**config.mk**
```make
export PLATFORM = asap7
export DESIGN_NAME = sw_time_cnt
export DESIGN_NICKNAME = d
export VERILOG_FILES = /design/src/rtl/sw_pkg.sv /design/src/rtl/bcd2_cnt.sv /design/src/rtl/sw_time_cnt.sv
export SDC_FILE = /design/constraint.sdc
export NUM_CORES = 1
export LEC_CHECK = 0
export CELL_PAD_IN_SITES_DETAIL_PLACEMENT = 1
export CELL_PAD_IN_SITES_GLOBAL_PLACEMENT = 1
export CORE_MARGIN = 2
export CORE_UTILIZATION = 45
export CORNER = TC
export CTS_BUF_LIST = BUFx8_ASAP7_75t_R
export DETAILED_ROUTE_END_ITERATION = 8
export DONT_BUFFER_PORTS = 1
export MAX_ROUTING_LAYER = M5
export PLACE_DENSITY_LB_ADDON = 0.12
export SETUP_SLACK_MARGIN = 5.0
export SLEW_MARGIN = 30
export SYNTH_ARGS = -nofsm -noshare
export SYNTH_HDL_FRONTEND = slang
export SYNTH_SLANG_ARGS = --single-unit
```
**constraint.sdc**
```tcl
# times in ps, capacitances in fF
create_clock -name clk -period 310 [get_ports clk]
set_input_delay 46.5 -clock clk [delete_from_list [all_inputs] [get_ports clk]]
set_output_delay 46.5 -clock clk [all_outputs]
set_load 10 [all_outputs]
```
**src/rtl/sw_pkg.sv**
```systemverilog
// Shared types and constants for the stopwatch time counter.
// Holds the FSM state enum, digit limits and the 2-digit BCD type.
package sw_pkg;

    typedef enum logic [1:0] {IDLE, RUN, PAUSE} sw_state_t;

    localparam int unsigned CS_MAX  = 99;
    localparam int unsigned SEC_MAX = 59;

    typedef struct packed {
        logic [3:0] tens;
        logic [3:0] ones;
    } bcd2_t;

    function automatic bcd2_t to_bcd2(input int unsigned v);
        bcd2_t r;
        r.tens = 4'(v / 10);
        r.ones = 4'(v % 10);
        return r;
    endfunction

endpackage

```
**src/rtl/bcd2_cnt.sv**
```systemverilog
// Two-digit BCD counter with enable, clear, wrap at LIMIT and carry out.
// Exposes its next value so the top can keep zero-lag display registers.
module bcd2_cnt
    import sw_pkg::*;
#(
    parameter int unsigned LIMIT = 99
) (
    input  logic  clk,
    input  logic  rst,
    input  logic  clr,
    input  logic  en,
    output bcd2_t q_next,
    output logic  at_lim,
    output logic  carry
);

    localparam bcd2_t LIM = to_bcd2(LIMIT);

    bcd2_t q;

    // NOTE: every signal gets a default first in always_comb so no path leaves it unassigned (no latch).
    always_comb begin
        q_next = q;
        at_lim = (q == LIM);
        carry  = en && at_lim;
        if (clr) begin
            q_next = '0;
        end else if (en) begin
            if (at_lim) begin
                q_next = '0;
            end else if (q.ones == 4'd9) begin
                q_next.ones = 4'd0;
                q_next.tens = q.tens + 4'd1;
            end else begin
                q_next.ones = q.ones + 4'd1;
            end
        end
    end

    // NOTE: state registers use non-blocking assignment so all flops update together at the edge.
    always_ff @(posedge clk or negedge rst) begin
        if (!rst) q <= '0;
        else      q <= q_next;
    end

endmodule

```
**src/rtl/sw_time_cnt.sv**
```systemverilog
// Stopwatch time counter: MM:SS.cc in BCD, IDLE/RUN/PAUSE control, overflow wrap or stop.
// Optional lap-hold display enabled by defining SW_LAP_EN.
module sw_time_cnt
    import sw_pkg::*;
#(
    parameter logic [6:0] MAX_MIN  = 7'd59,
    parameter logic       OVF_STOP = 1'b0
) (
    input  logic       clk,
    input  logic       rst,
    input  logic       tick_10ms,
    input  logic       start_stop,
    input  logic       clear,
`ifdef SW_LAP_EN
    input  logic       lap,
    output logic       lap_hold,
`endif
    output logic [7:0] cs_bcd,
    output logic [7:0] sec_bcd,
    output logic [7:0] min_bcd,
    output logic       running,
    output logic       ovf
);

    sw_state_t state;

    logic  count_en, at_max, hold_ovf, hold_d;
    logic  cs_at, sec_at, min_at;
    logic  cs_carry, sec_carry, min_carry;
    bcd2_t cs_next, sec_next, min_next;

    assign count_en = tick_10ms && (state == RUN) && !clear;
    assign at_max   = cs_at && sec_at && min_at;
    // In stop mode the final tick is swallowed so every digit keeps its value.
    assign hold_ovf = OVF_STOP && count_en && at_max;

    bcd2_cnt #(.LIMIT(CS_MAX)) u_cs (
        .clk    (clk),
        .rst    (rst),
        .clr    (clear),
        .en     (count_en && !hold_ovf),
        .q_next (cs_next),
        .at_lim (cs_at),
        .carry  (cs_carry)
    );

    bcd2_cnt #(.LIMIT(SEC_MAX)) u_sec (
        .clk    (clk),
        .rst    (rst),
        .clr    (clear),
        .en     (cs_carry),
        .q_next (sec_next),
        .at_lim (sec_at),
        .carry  (sec_carry)
    );

    bcd2_cnt #(.LIMIT(int'(MAX_MIN))) u_min (
        .clk    (clk),
        .rst    (rst),
        .clr    (clear),
        .en     (sec_carry),
        .q_next (min_next),
        .at_lim (min_at),
        .carry  (min_carry)
    );

    always_ff @(posedge clk or negedge rst) begin
        if (!rst) begin
            state   <= IDLE;
            running <= 1'b0;
            ovf     <= 1'b0;
        end else begin
            ovf <= min_carry || hold_ovf;
            if (clear) begin
                state   <= IDLE;
                running <= 1'b0;
            end else if (state == RUN && (start_stop || hold_ovf)) begin
                state   <= PAUSE;
                running <= 1'b0;
            end else if (state != RUN && start_stop) begin
                state   <= RUN;
                running <= 1'b1;
            end
        end
    end

`ifdef SW_LAP_EN
    logic hold_q;

    always_comb begin
        hold_d = hold_q;
        if (clear)                     hold_d = 1'b0;
        else if (lap && state == RUN)  hold_d = !hold_q;
    end

    always_ff @(posedge clk or negedge rst) begin
        if (!rst) hold_q <= 1'b0;
        else      hold_q <= hold_d;
    end

    assign lap_hold = hold_q;
`else
    assign hold_d = 1'b0;
`endif

    // Display registers track the live count's next value, so they match it with no lag unless held.
    // NOTE: only these small control/data registers are reset; no memory arrays exist here.
    always_ff @(posedge clk or negedge rst) begin
        if (!rst) begin
            cs_bcd  <= 8'h00;
            sec_bcd <= 8'h00;
            min_bcd <= 8'h00;
        end else if (!hold_d) begin
            cs_bcd  <= cs_next;
            sec_bcd <= sec_next;
            min_bcd <= min_next;
        end
    end

endmodule

```
* After elaboration in Yosys (flattened, before gate mapping)
Index checks and enable logic that the tools add are counted.
Word-level totals: bits in registers 52, input bits 5, output and inout bits 26, word-level logic and storage cells 56
Cells by class: $add $sub $neg 6, eq/ne operators 8, muxes and demuxes 21, reduce and logical (&&, ||, !) cells 9
Operators by type and width (number):
- 2-to-1 mux 8 bit | 9
- adder 4 x 1 -> 4 bit (second input constant) | 6
- 2-to-1 mux 4 bit | 6
- == test 8 x 7 -> 1 bit (second input constant) | 2
- == test 4 bit (second input constant) | 3
- == test 8 bit (second input constant) | 1
- logical AND 1 bit | 7
- 2-to-1 mux 2 bit | 3
- 2-to-1 mux 1 bit | 3
- nonzero test 3 bit | 1
- == test 2 x 1 -> 1 bit (second input constant) | 1
- inequality test 2 x 1 -> 1 bit (second input constant) | 1
- logical NOT 1 bit | 1

* Logic depth before layout (Yosys ltp)
Gate-level depths: netlist of the first run.
depth in word-level cells 7, gate-level depth with buffers 5, mapped depth without buffers 5

* Modules after synthesis
A second synthesis of the first run with hierarchy kept.
Second synthesis, totals: cell total of the unflattened synthesis 230, area total of the unflattened synthesis 34.190 sq um
By module, submodules not included:
- bcd2_cnt at u_min ... | times used 2, cells each 57, area each 7.363 sq um
- sw_time_cnt | times used 1, cells each 61, area each 12.131 sq um
- bcd2_cnt at u_cs | times used 1, cells each 55, area each 7.334 sq um

* Worst setup path before layout of the first run
Ideal clock, no wire load.
path kind register -> register, start point register u_cs.q[0] (netlist name), end point register min_bcd[3], setup time 18.5 ps, data arrival time 305.9 ps, required time 291.5 ps, path slack -14.4 ps, stages on the path, launching flop included 6, path buffers 0, cell sequence DFFASRHQNx1 > INVx1 > AND4x2 > AND5x1 > AND5x1 > OR4x2
On the way: longest elaborated chain between the ends 5
Ends and longest elaborated chain:
- start, declared | RTL line bcd2_cnt.sv:19 | bcd2_t q;
- start signal, assigned | RTL line bcd2_cnt.sv:43 | else q <= q_next;
- == test 8 bit | RTL line bcd2_cnt.sv:24 | at_lim = (q == LIM);
- logical AND 1 bit (2 in series) | RTL line bcd2_cnt.sv:25 | carry = en && at_lim;
- 2-to-1 mux 8 bit | RTL line bcd2_cnt.sv:28 | end else if (en) begin
- 2-to-1 mux 8 bit | RTL line bcd2_cnt.sv:26 | if (clr) begin
- end signal, assigned | RTL line sw_time_cnt.sv:116 | min_bcd <= min_next;
- end, declared | RTL line sw_time_cnt.sv:20 | output logic [7:0] min_bcd,
Every way passes these cells. A chain may end at the register's enable or synchronous reset.

* Worst setup path after layout of the first run
start point register u_cs.q[6] (netlist name), end point register min_bcd[3]
The elaborated chain is that of the path after synthesis.

==> results of run 1 <==
[registers in the layout, summed over array words and instances, names as in the netlist]
name / count
u_cs.q: 6
u_min.q: 6
u_sec.q: 6
cs_bcd: 2
min_bcd: 2
sec_bcd: 2
state: 2
ovf: 1
[cell usage after synthesis (2+ instances only)]
| library cell | number |
|---|---|
| AND2x2 | 9 |
| AND3x1 | 5 |
| AND4x1 | 10 |
| AND4x2 | 4 |
| AND5x1 | 6 |
| AO21x1 | 16 |
| AOI21x1 | 4 |
| BUFx2 | 3 |
| DFFASRHQNx1 | 27 |
| INVx1 | 23 |
| INVx2 | 4 |
| INVx3 | 3 |
| NAND2x1 | 2 |
| NOR2x1 | 7 |
| OA211x2 | 3 |
| OA21x2 | 9 |
| OAI21x1 | 3 |
| OR3x1 | 9 |
| OR4x1 | 7 |
| OR4x2 | 7 |
| OR5x1 | 3 |
| XNOR2x2 | 5 |
[critical path, delay by kind of cell (launching register included)]
kind	cells	cell delay [ps]
DFF	1	80
buffers and inverters	1	11
AOI/OAI and AO/OA	1	37
and+or+nand+nor	3	149
[layout make-up]
cell class / instances / share of cell area [%]
inverter: 32 / 5.713
clock buffer: 3 / 1.728
sequential: 27 / 33.70
multi-input combinational: 117 / 40.37
timing repair buffer: 33 / 9.410
clock inverter: 1 / 0.1920
tap: 52 / 4.993
tie: 27 / 3.889
[kinds of logic (layout without fill, tap and decap cells)]
family	Yosys count	after routing	synth area share (%)
AND/OR/NAND/NOR	71	71	28.97
AO/OA/AOI/OAI	41	41	17.98
buffers and inverters	35	69	7.646
flip-flops	27	27	41.94
XOR/XNOR	5	5	3.286
other	1	27	0.1792
[layer usage]
metal / GRT usage (%) / vias to the layer above / routed length (um)
M1: - / 746 / -
M2: 11.81 / 1142 / 221
M3: 13.34 / 107 / 332
M4: 1.807 / 27 / 51
M5: 2.021 / 0 / 33
M6: - / 0 / 0
M7: - / - / 0
[layout by cell type, fill, tap and decap left out, types with 2 or more instances in the layout]
| cell type | n |
|---|---|
| AND2x2 | 9 |
| AND3x1 | 5 |
| AND4x1 | 10 |
| AND4x2 | 4 |
| AND5x1 | 6 |
| AO21x1 | 16 |
| AOI21x1 | 4 |
| BUFx2 | 2 |
| BUFx3 | 31 |
| BUFx8 | 3 |
| DFFASRHQNx1 | 27 |
| INVx1 | 18 |
| INVx2 | 9 |
| INVx3 | 4 |
| NAND2x1 | 2 |
| NOR2x1 | 7 |
| OA211x2 | 3 |
| OA21x2 | 9 |
| OAI21x1 | 3 |
| OR3x1 | 9 |
| OR4x1 | 7 |
| OR4x2 | 7 |
| OR5x1 | 3 |
| TIEHIx1 | 27 |
| XNOR2x2 | 5 |
[power by group through the flow]
stage                     combinational [mW]  clock (mW)  sequential [mW]
after floorplan                       0.0202           0           0.0630
after global placement                0.0232           0           0.0631
after detailed placement              0.0236           0           0.0633
after CTS                             0.0265      0.0666           0.0617
after global routing                  0.0279      0.0691           0.0617
final                                 0.0267      0.0661           0.0616
[path summary, 6_finish.rpt]
check	from	to	depth (start not counted)
max reg2reg	u_cs.q[6]$_DFFE_PN0P_	min_bcd[3]$_DFFE_PN0P_	5
min in group asynchronous	rst	cs_bcd[3]$_DFFE_PN0P_	1
min	clear	u_min.q[4]$_DFFE_PN0P_	2
min reg2reg	min_bcd[7]$_DFFE_PN0P_	min_bcd[7]$_DFFE_PN0P_	1
max	u_cs.q[6]$_DFFE_PN0P_	min_bcd[3]$_DFFE_PN0P_	5
max in group asynchronous	rst	u_sec.q[1]$_DFFE_PN0P_	1
[what timing repair did]
action                    in CTS  in global routing
gates resized for setup        0                  0
hold buffers                   2                  0
hold endpoints to repair      31                  0
==> results.json, run 1 <==
{
  "pwr-share-comb_pct": 17.3,
  "vias": 2022,
  "slew_headroom_pct": 63.65,
  "worstHoldPathType": "in2reg",
  "final.period_utilization_pct": 91.47,
  "synth_area_um2": 24.41,
  "outcome": "complete, no violations",
  "pwr-share-clk_pct": 42.8,
  "first_global_vias": 1999,
  "end_kind": "flop",
  "worstSetupStartpointType": "flop",
  "grt_usage_pct": 7.828,
  "power_leakage_nw": 26.18,
  "dp.cells": 286,
  "final_cells": 292,
  "r2r_slack_ps": 26,
  "num_io_pins": 31,
  "fillers": 394,
  "drive_above_1_share_pct": 38.75,
  "fin_ws_ps": 26.45,
  "path_max_fanout": 4,
  "portBuffers": 0,
  "slowest_delay_ps": 80,
  "synth_top_area_cell": "DFFASRHQNx1",
  "path_common_cell": "OR4x2",
  "drtAntennaViolNets": 0,
  "ys.flop_type": "DFFASRHQNx1",
  "ys_warn_count": 1,
  "core-area_um2": 51.18,
  "power_mw": 0.1544,
  "seq_power_share_pct": 39.9,
  "hold_viol": 0,
  "gp_congestion": 0.6318,
  "max_freq_mhz": 3527,
  "synth_seq_cells": 27,
  "clock_skew_ps": 3.124,
  "slowest_stage": "DFFASRHQNx1",
  "rows": 26,
  "p_per_area_nw_per_um2": 5085,
  "swShare_pct": 34.10,
  "overflow": 0,
  "die_x_um": 11.36,
  "dp_hpwl_um": 506.5,
  "worst_slew_pin_slew_ps": 116.3,
  "via_per_inst": 6.925,
  "cts_tree": "done",
  "required_ps": 352,
  "hold_slack_ps": 7.337,
  "cts_inserted_buffers": 3,
  "synthArstFlopShare_pct": 100.0,
  "nNetsFinal": 246,
  "switchingPower_mw": 0.05266,
  "cts_setup_buffers": 0,
  "grt_pass1_wl_um": 988,
  "seqCellArea_um2": 10.24,
  "ir_worst_vdd_v": 0.002179,
  "cp_cell_sequence": "INVx5, OR4x2, OR5x1, OA211x2, OR4x2",
  "drcViolationCount": 0,
  "final_area_um2": 30.37,
  "avgSynthCellArea_um2": 0.1356,
  "synth_area_leaders": "DFFASRHQNx1 (42%), AO21x1 (5.7%), AND4x1 (4.2%)",
  "clock_path_buffers": 2,
  "place_area_um2": 29.64,
  "slew_violations": 0,
  "yosysSeqAreaShare_pct": 41.94,
  "synthesis.instances": 180,
  "antennaDiodeCount": 0,
  "worstSkewPairLatency_ps": 47,
  "arrival_ps": 325,
  "clock_sinks": 27,
  "crit_type": "reg2reg",
  "tns_ps": 0,
  "dieArea_um2": 129.1,
  "rsz0062_at_grt": "false",
  "period_needed_ps": 283.5,
  "drt_wl_total_um": 640,
  "setup_violations": 0,
  "cts_max_level": 1,
  "grt_max_degree": 28,
  "die_h_um": 11.36,
  "clk_pin_slew_ps": 19,
  "firstDrtPassIters": 3,
  "cap_violations": 0,
  "p_int_mw": 0.1018,
  "final_core_util_pct": 59.34,
  "post-place-ws_ps": 29.53,
  "start_util_pct": 47.69,
  "multiInputGateArea_um2": 12.26,
  "initialDrtViolationCount": 57,
  "yosysTopAreaCellShare_pct": 41.94,
  "routedWlPerCell_um": 2.192,
  "synth_cell_type_count": 33,
  "syn_to_final_growth_pct": 24.43,
  "cts-root-buf": "BUFx8"
}
Note: power is estimated with default switching activity, not from simulation.
==> inputs of run 2 (changes only) <==
==> constraint.sdc (replaced) <==
# times in ps, capacitances in fF
create_clock -name clk -period 320 [get_ports clk]
set_input_delay 48 -clock clk [delete_from_list [all_inputs] [get_ports clk]]
set_output_delay 48 -clock clk [all_outputs]
set_load 10 [all_outputs]
==> results.json, run 2 (synthesized netlist as in run 1, its figures left out) <==
{
  "outcome": "complete, no violations",
  "post-place-ws_ps": 31.74,
  "rows": 26,
  "p_per_area_nw_per_um2": 4998,
  "r2r_slack_ps": 32,
  "cp.buffers_inverters": 1,
  "final_common_cell": "BUFx3",
  "fin_ws_ps": 32.20,
  "worstSetupStartpointType": "flop",
  "slowest_delay_ps": 74,
  "worstHoldPathType": "in2reg",
  "drtAntennaViolNets": 0,
  "whs_endpoint": "u_min.q[4]$_DFFE_PN0P_",
  "ir_worst_vdd_v": 0.002021,
  "drt_wl_total_um": 613,
  "routedWlPerCell_um": 2.121,
  "pwr-share-comb_pct": 17.0,
  "cts_max_level": 1,
  "critPathLaunch": "state[1]$_DFFE_PN0P_",
  "final_core_util_pct": 58.69,
  "clock_sinks": 27,
  "slew_violations": 0,
  "power_mw": 0.1501,
  "slew_headroom_pct": 62.18,
  "worst_slew_pin_slew_ps": 121.0,
  "final_cells": 289,
  "hold_depth": 2,
  "switchingPower_mw": 0.05164,
  "swShare_pct": 34.40,
  "vias": 2053,
  "portBuffers": 0,
  "crit_type": "reg2reg",
  "largestRegisters": "u_cs.q: 6 flops, u_min.q: 6 flops, u_sec.q: 6 flops",
  "required_ps": 351,
  "tns_ps": 0,
  "cap_violations": 0,
  "antennaDiodeCount": 0,
  "die_x_um": 11.36,
  "overflow": 0,
  "gp_congestion": 0.6585,
  "num_io_pins": 31,
  "nNetsFinal": 243,
  "syn_to_final_growth_pct": 23.06,
  "ff2ff_path_depth": 5,
  "final.period_utilization_pct": 89.94,
  "max_freq_mhz": 3475,
  "cp_cell_sequence": "INVx1, OR3x1, OR5x1, OR5x1, AOI21x1",
  "cts-root-buf": "BUFx8",
  "path_max_fanout": 7,
  "rsz0062_at_grt": "false",
  "setup_violations": 0,
  "drive_above_1_share_pct": 36.29,
  "period_needed_ps": 287.8,
  "reg2reg_to": "u_min.q[1]$_DFFE_PN0P_",
  "initialDrtViolationCount": 59,
  "dieArea_um2": 129.1,
  "end_kind": "flop",
  "die_h_um": 11.36,
  "clock_path_buffers": 2,
  "clk_pin_slew_ps": 19,
  "clock_skew_ps": 2.472,
  "hold_start": "clear",
  "dp.cells": 283,
  "grt_usage_pct": 7.522,
  "via_per_inst": 7.104,
  "start_util_pct": 47.69,
  "cts_inserted_buffers": 3,
  "firstDrtPassIters": 4,
  "dp_hpwl_um": 478.2,
  "seq_power_share_pct": 39.8,
  "worstSkewPairLatency_ps": 47,
  "hold_viol": 0,
  "multiInputGateArea_um2": 12.26,
  "fillers": 400,
  "core-area_um2": 51.18,
  "pwr-share-clk_pct": 43.2,
  "reg2reg_from": "state[1]$_DFFE_PN0P_",
  "first_global_vias": 1874,
  "drcViolationCount": 0,
  "cp_top_family": "simple AND/OR/NAND/NOR gates",
  "path_common_cell": "OR5x1",
  "mostFrequentLayoutCells": "BUFx3 (28), DFFASRHQNx1 (27), TIEHIx1 (27)",
  "grt_max_degree": 28,
  "cts_tree": "done",
  "seqCellArea_um2": 10.24,
  "cts_setup_buffers": 0,
  "power_leakage_nw": 25.33,
  "slowest_stage": "DFFASRHQNx1",
  "grt_pass1_wl_um": 951,
  "p_int_mw": 0.09845,
  "arrival_ps": 318
}
run 2: cell types whose count changed in the layout (fill, tap and decap cells not counted):
cell / previous run / this run
INVx1: 18 / 22
INVx3: 4 / 3
INVx2: 9 / 6
BUFx3: 31 / 28
run 2: repair_timing:
item,in CTS,in global routing
hold buffers,2,0
endpoints found under the hold margin,31,0
gates resized for setup,0,0
run 2: through the flow:
step                hold WS (ps)  instance area (um2)
floorplan                  26.84                25.56
CTS                        7.324                30.03
detailed placement         27.67                29.31
global placement           27.57                29.31
global route               6.914                30.03
finish                     8.072                30.03
run 2: worst max-delay path by stage:
stage | to | slack [ps] | depth (start not counted)
after floorplan | min_bcd[3]$_DFFE_PN0P_ | 5 | 5
after global placement | u_min.q[4]$_DFFE_PN0P_ | 37 | 5
after detailed placement | u_min.q[1]$_DFFE_PN0P_ | 32 | 5
after CTS | u_min.q[1]$_DFFE_PN0P_ | 33 | 5
after global routing | u_min.q[1]$_DFFE_PN0P_ | 26 | 5
final | u_min.q[1]$_DFFE_PN0P_ | 32 | 5
run 2: layout make-up:
type	instances	area share, %
multi-input cells	117	40.83
flip-flops and latches	27	34.08
repair buffers	30	8.641
inverters	32	5.534
well taps	52	5.049
tie cells	27	3.932
clock buffers	3	1.748
clock inverters	1	0.1942
run 2: power groups by stage:
| stage | clock network [mW] | registers, mW | logic (mW) |
|---|---|---|---|
| floorplan | 0 | 0.0610 | 0.0196 |
| global placement | 0 | 0.0612 | 0.0223 |
| detailed placement | 0 | 0.0613 | 0.0226 |
| CTS | 0.0657 | 0.0597 | 0.0254 |
| global route | 0.0679 | 0.0598 | 0.0268 |
| finish | 0.0649 | 0.0597 | 0.0255 |
run 2: routing by layer:
| metal | global-route usage [%] | routed length (um) | vias up |
|---|---|---|---|
| M1 | - | - | 740 |
| M2 | 12.45 | 227 | 1165 |
| M3 | 11.62 | 290 | 124 |
| M4 | 2.473 | 70 | 24 |
| M5 | 1.532 | 24 | 0 |
| M6 | - | 0 | 0 |
| M7 | - | 0 | - |
==> inputs of run 3 (changes only) <==
--- a/config.mk
+++ b/config.mk
@@ -15,6 +15,7 @@
 export DONT_BUFFER_PORTS = 1
 export MAX_ROUTING_LAYER = M5
 export PLACE_DENSITY_LB_ADDON = 0.12
+export REMOVE_ABC_BUFFERS = 1
 export SETUP_SLACK_MARGIN = 5.0
 export SLEW_MARGIN = 30
 export SYNTH_ARGS = -nofsm -noshare
==> results.json, run 3 (synthesized netlist as in run 1, its figures left out) <==
{
  "outcome": "complete, no violations",
  "cts_max_level": 1,
  "worstSkewPairLatency_ps": 47,
  "worstHoldPathType": "in2reg",
  "reg2reg_to": "min_bcd[3]$_DFFE_PN0P_",
  "reg2reg_from": "u_cs.q[0]$_DFFE_PN0P_",
  "drcViolationCount": 0,
  "hold_start": "clear",
  "rsz0062_at_grt": "false",
  "post-place-ws_ps": 29.83,
  "first_global_vias": 1950,
  "drtAntennaViolNets": 0,
  "end_kind": "flop",
  "required_ps": 350,
  "final.period_utilization_pct": 91.76,
  "grt_pass1_wl_um": 957,
  "p_per_area_nw_per_um2": 4953,
  "clock_path_buffers": 2,
  "firstDrtPassIters": 3,
  "seqCellArea_um2": 10.24,
  "grt_usage_pct": 7.575,
  "gp_congestion": 0.6316,
  "antennaDiodeCount": 0,
  "power_leakage_nw": 25.27,
  "dp_hpwl_um": 506.1,
  "dieArea_um2": 129.1,
  "setup_violations": 0,
  "hold_viol": 0,
  "crit_type": "reg2reg",
  "rows": 26,
  "die_x_um": 11.36,
  "path_max_fanout": 8,
  "initialDrtViolationCount": 36,
  "via_per_inst": 7.093,
  "clk_pin_slew_ps": 18,
  "nNetsFinal": 243,
  "num_io_pins": 31,
  "fin_ws_ps": 26.37,
  "routedWlPerCell_um": 2.159,
  "cts_inserted_buffers": 3,
  "syn_to_final_growth_pct": 22.94,
  "start_util_pct": 47.69,
  "final_common_cell": "BUFx3",
  "die_h_um": 11.36,
  "grt_max_degree": 28,
  "path_common_cell": "AND5x1",
  "period_needed_ps": 293.6,
  "max_freq_mhz": 3406,
  "portBuffers": 0,
  "hold_depth": 2,
  "slowest_delay_ps": 81,
  "slowest_stage": "DFFASRHQNx1",
  "cp_top_family": "simple AND/OR/NAND/NOR gates",
  "cap_violations": 0,
  "cp_cell_sequence": "INVx1, AND4x2, AND5x1, AND5x1, OR4x2",
  "slew_violations": 0,
  "cp.buffers_inverters": 1,
  "arrival_ps": 324,
  "slew_headroom_pct": 62.77,
  "cts-root-buf": "BUFx8",
  "cts_tree": "done",
  "ir_worst_vdd_v": 0.001812,
  "drt_wl_total_um": 624,
  "r2r_slack_ps": 26,
  "ff2ff_path_depth": 5,
  "worstSetupStartpointType": "flop",
  "drive_above_1_share_pct": 35.44,
  "clock_sinks": 27,
  "tns_ps": 0,
  "vias": 2050,
  "whs_endpoint": "u_min.q[4]$_DFFE_PN0P_",
  "core-area_um2": 51.18,
  "clock_skew_ps": 2.485,
  "worst_slew_pin_slew_ps": 119.1,
  "multiInputGateArea_um2": 12.26,
  "largestRegisters": "u_cs.q: 6 flops, u_min.q: 6 flops, u_sec.q: 6 flops",
  "overflow": 0,
  "mostFrequentLayoutCells": "BUFx3 (28), DFFASRHQNx1 (27), TIEHIx1 (27)",
  "fillers": 384
}
run 3: cell types whose count changed in the layout (fill, tap and decap cells not counted):
| cell | change |
|---|---|
| INVx1 | +2 |
| INVx2 | -2 |
run 3: metrics by stage:
stage	power, mW	cell area, um2	cells	util, %	hold WS (ps)
final	0.1486	30.01	289	58.63	9.019
after global routing	0.1516	30.01	289	58.63	9.224
after CTS	0.1484	30.01	289	58.63	8.187
after detailed placement	0.08410	29.29	283	57.24	27.61
after global placement	0.08352	29.29	283	57.24	27.58
after floorplan	0.07946	25.33	203	-	26.84
run 3: worst max path at each step:
stage                           start                     end  slack (ps)  depth (start not counted)
2_1_floorplan   u_cs.q[0]$_DFFE_PN0P_  min_bcd[3]$_DFFE_PN0P_          -4                          5
3_3_place_gp   u_sec.q[5]$_DFFE_PN0P_  u_min.q[4]$_DFFE_PN0P_          36                          5
3_5_place_dp     state[1]$_DFFE_PN0P_  u_min.q[1]$_DFFE_PN0P_          30                          5
4_1_cts         u_cs.q[0]$_DFFE_PN0P_  min_bcd[3]$_DFFE_PN0P_          30                          5
5_1_grt          state[1]$_DFFE_PN0P_  u_min.q[1]$_DFFE_PN0P_          22                          5
6_report        u_cs.q[0]$_DFFE_PN0P_  min_bcd[3]$_DFFE_PN0P_          26                          5
run 3: area by class of cell:
cell class / count / area share (%)
repair buffers: 30 / 8.649
flip-flops and latches: 27 / 34.11
multi-input cells: 117 / 40.87
clock inverters: 1 / 0.1458
tie cells: 27 / 3.936
clock buffers: 3 / 1.749
well taps: 52 / 5.053
inverters: 32 / 5.491
run 3: routing by layer:
| layer | vias to the layer above | wire length, um | track usage [%] |
|---|---|---|---|
| M1 | 740 | - | - |
| M2 | 1135 | 205 | 11.36 |
| M3 | 149 | 321 | 13.05 |
| M4 | 26 | 72 | 2.029 |
| M5 | 0 | 25 | 1.565 |
| M6 | 0 | 0 | - |
| M7 | - | 0 | - |
run 3: what timing repair did:
action / in CTS / in global routing
endpoints found under the hold margin: 31 / 0
hold buffers: 2 / 0
resized for setup: 0 / 0
setup buffers: 0 / 0
run 3: report_power, final:
| group | internal, mW | switching, mW | total [mW] |
|---|---|---|---|
| Combinational | 0.00807 | 0.0176 | 0.0257 |
| Sequential | 0.0574 | 0.00227 | 0.0597 |
| Clock | 0.0327 | 0.0305 | 0.0632 |
| Total | 0.0982 | 0.0504 | 0.149 |
run 3: worst reg2reg max path, stage delays in order, from the launching register on:
cell	delay (ps)
DFFASRHQNx1	81
INVx1	25
AND4x2	51
AND5x1	55
AND5x1	47
OR4x2	20
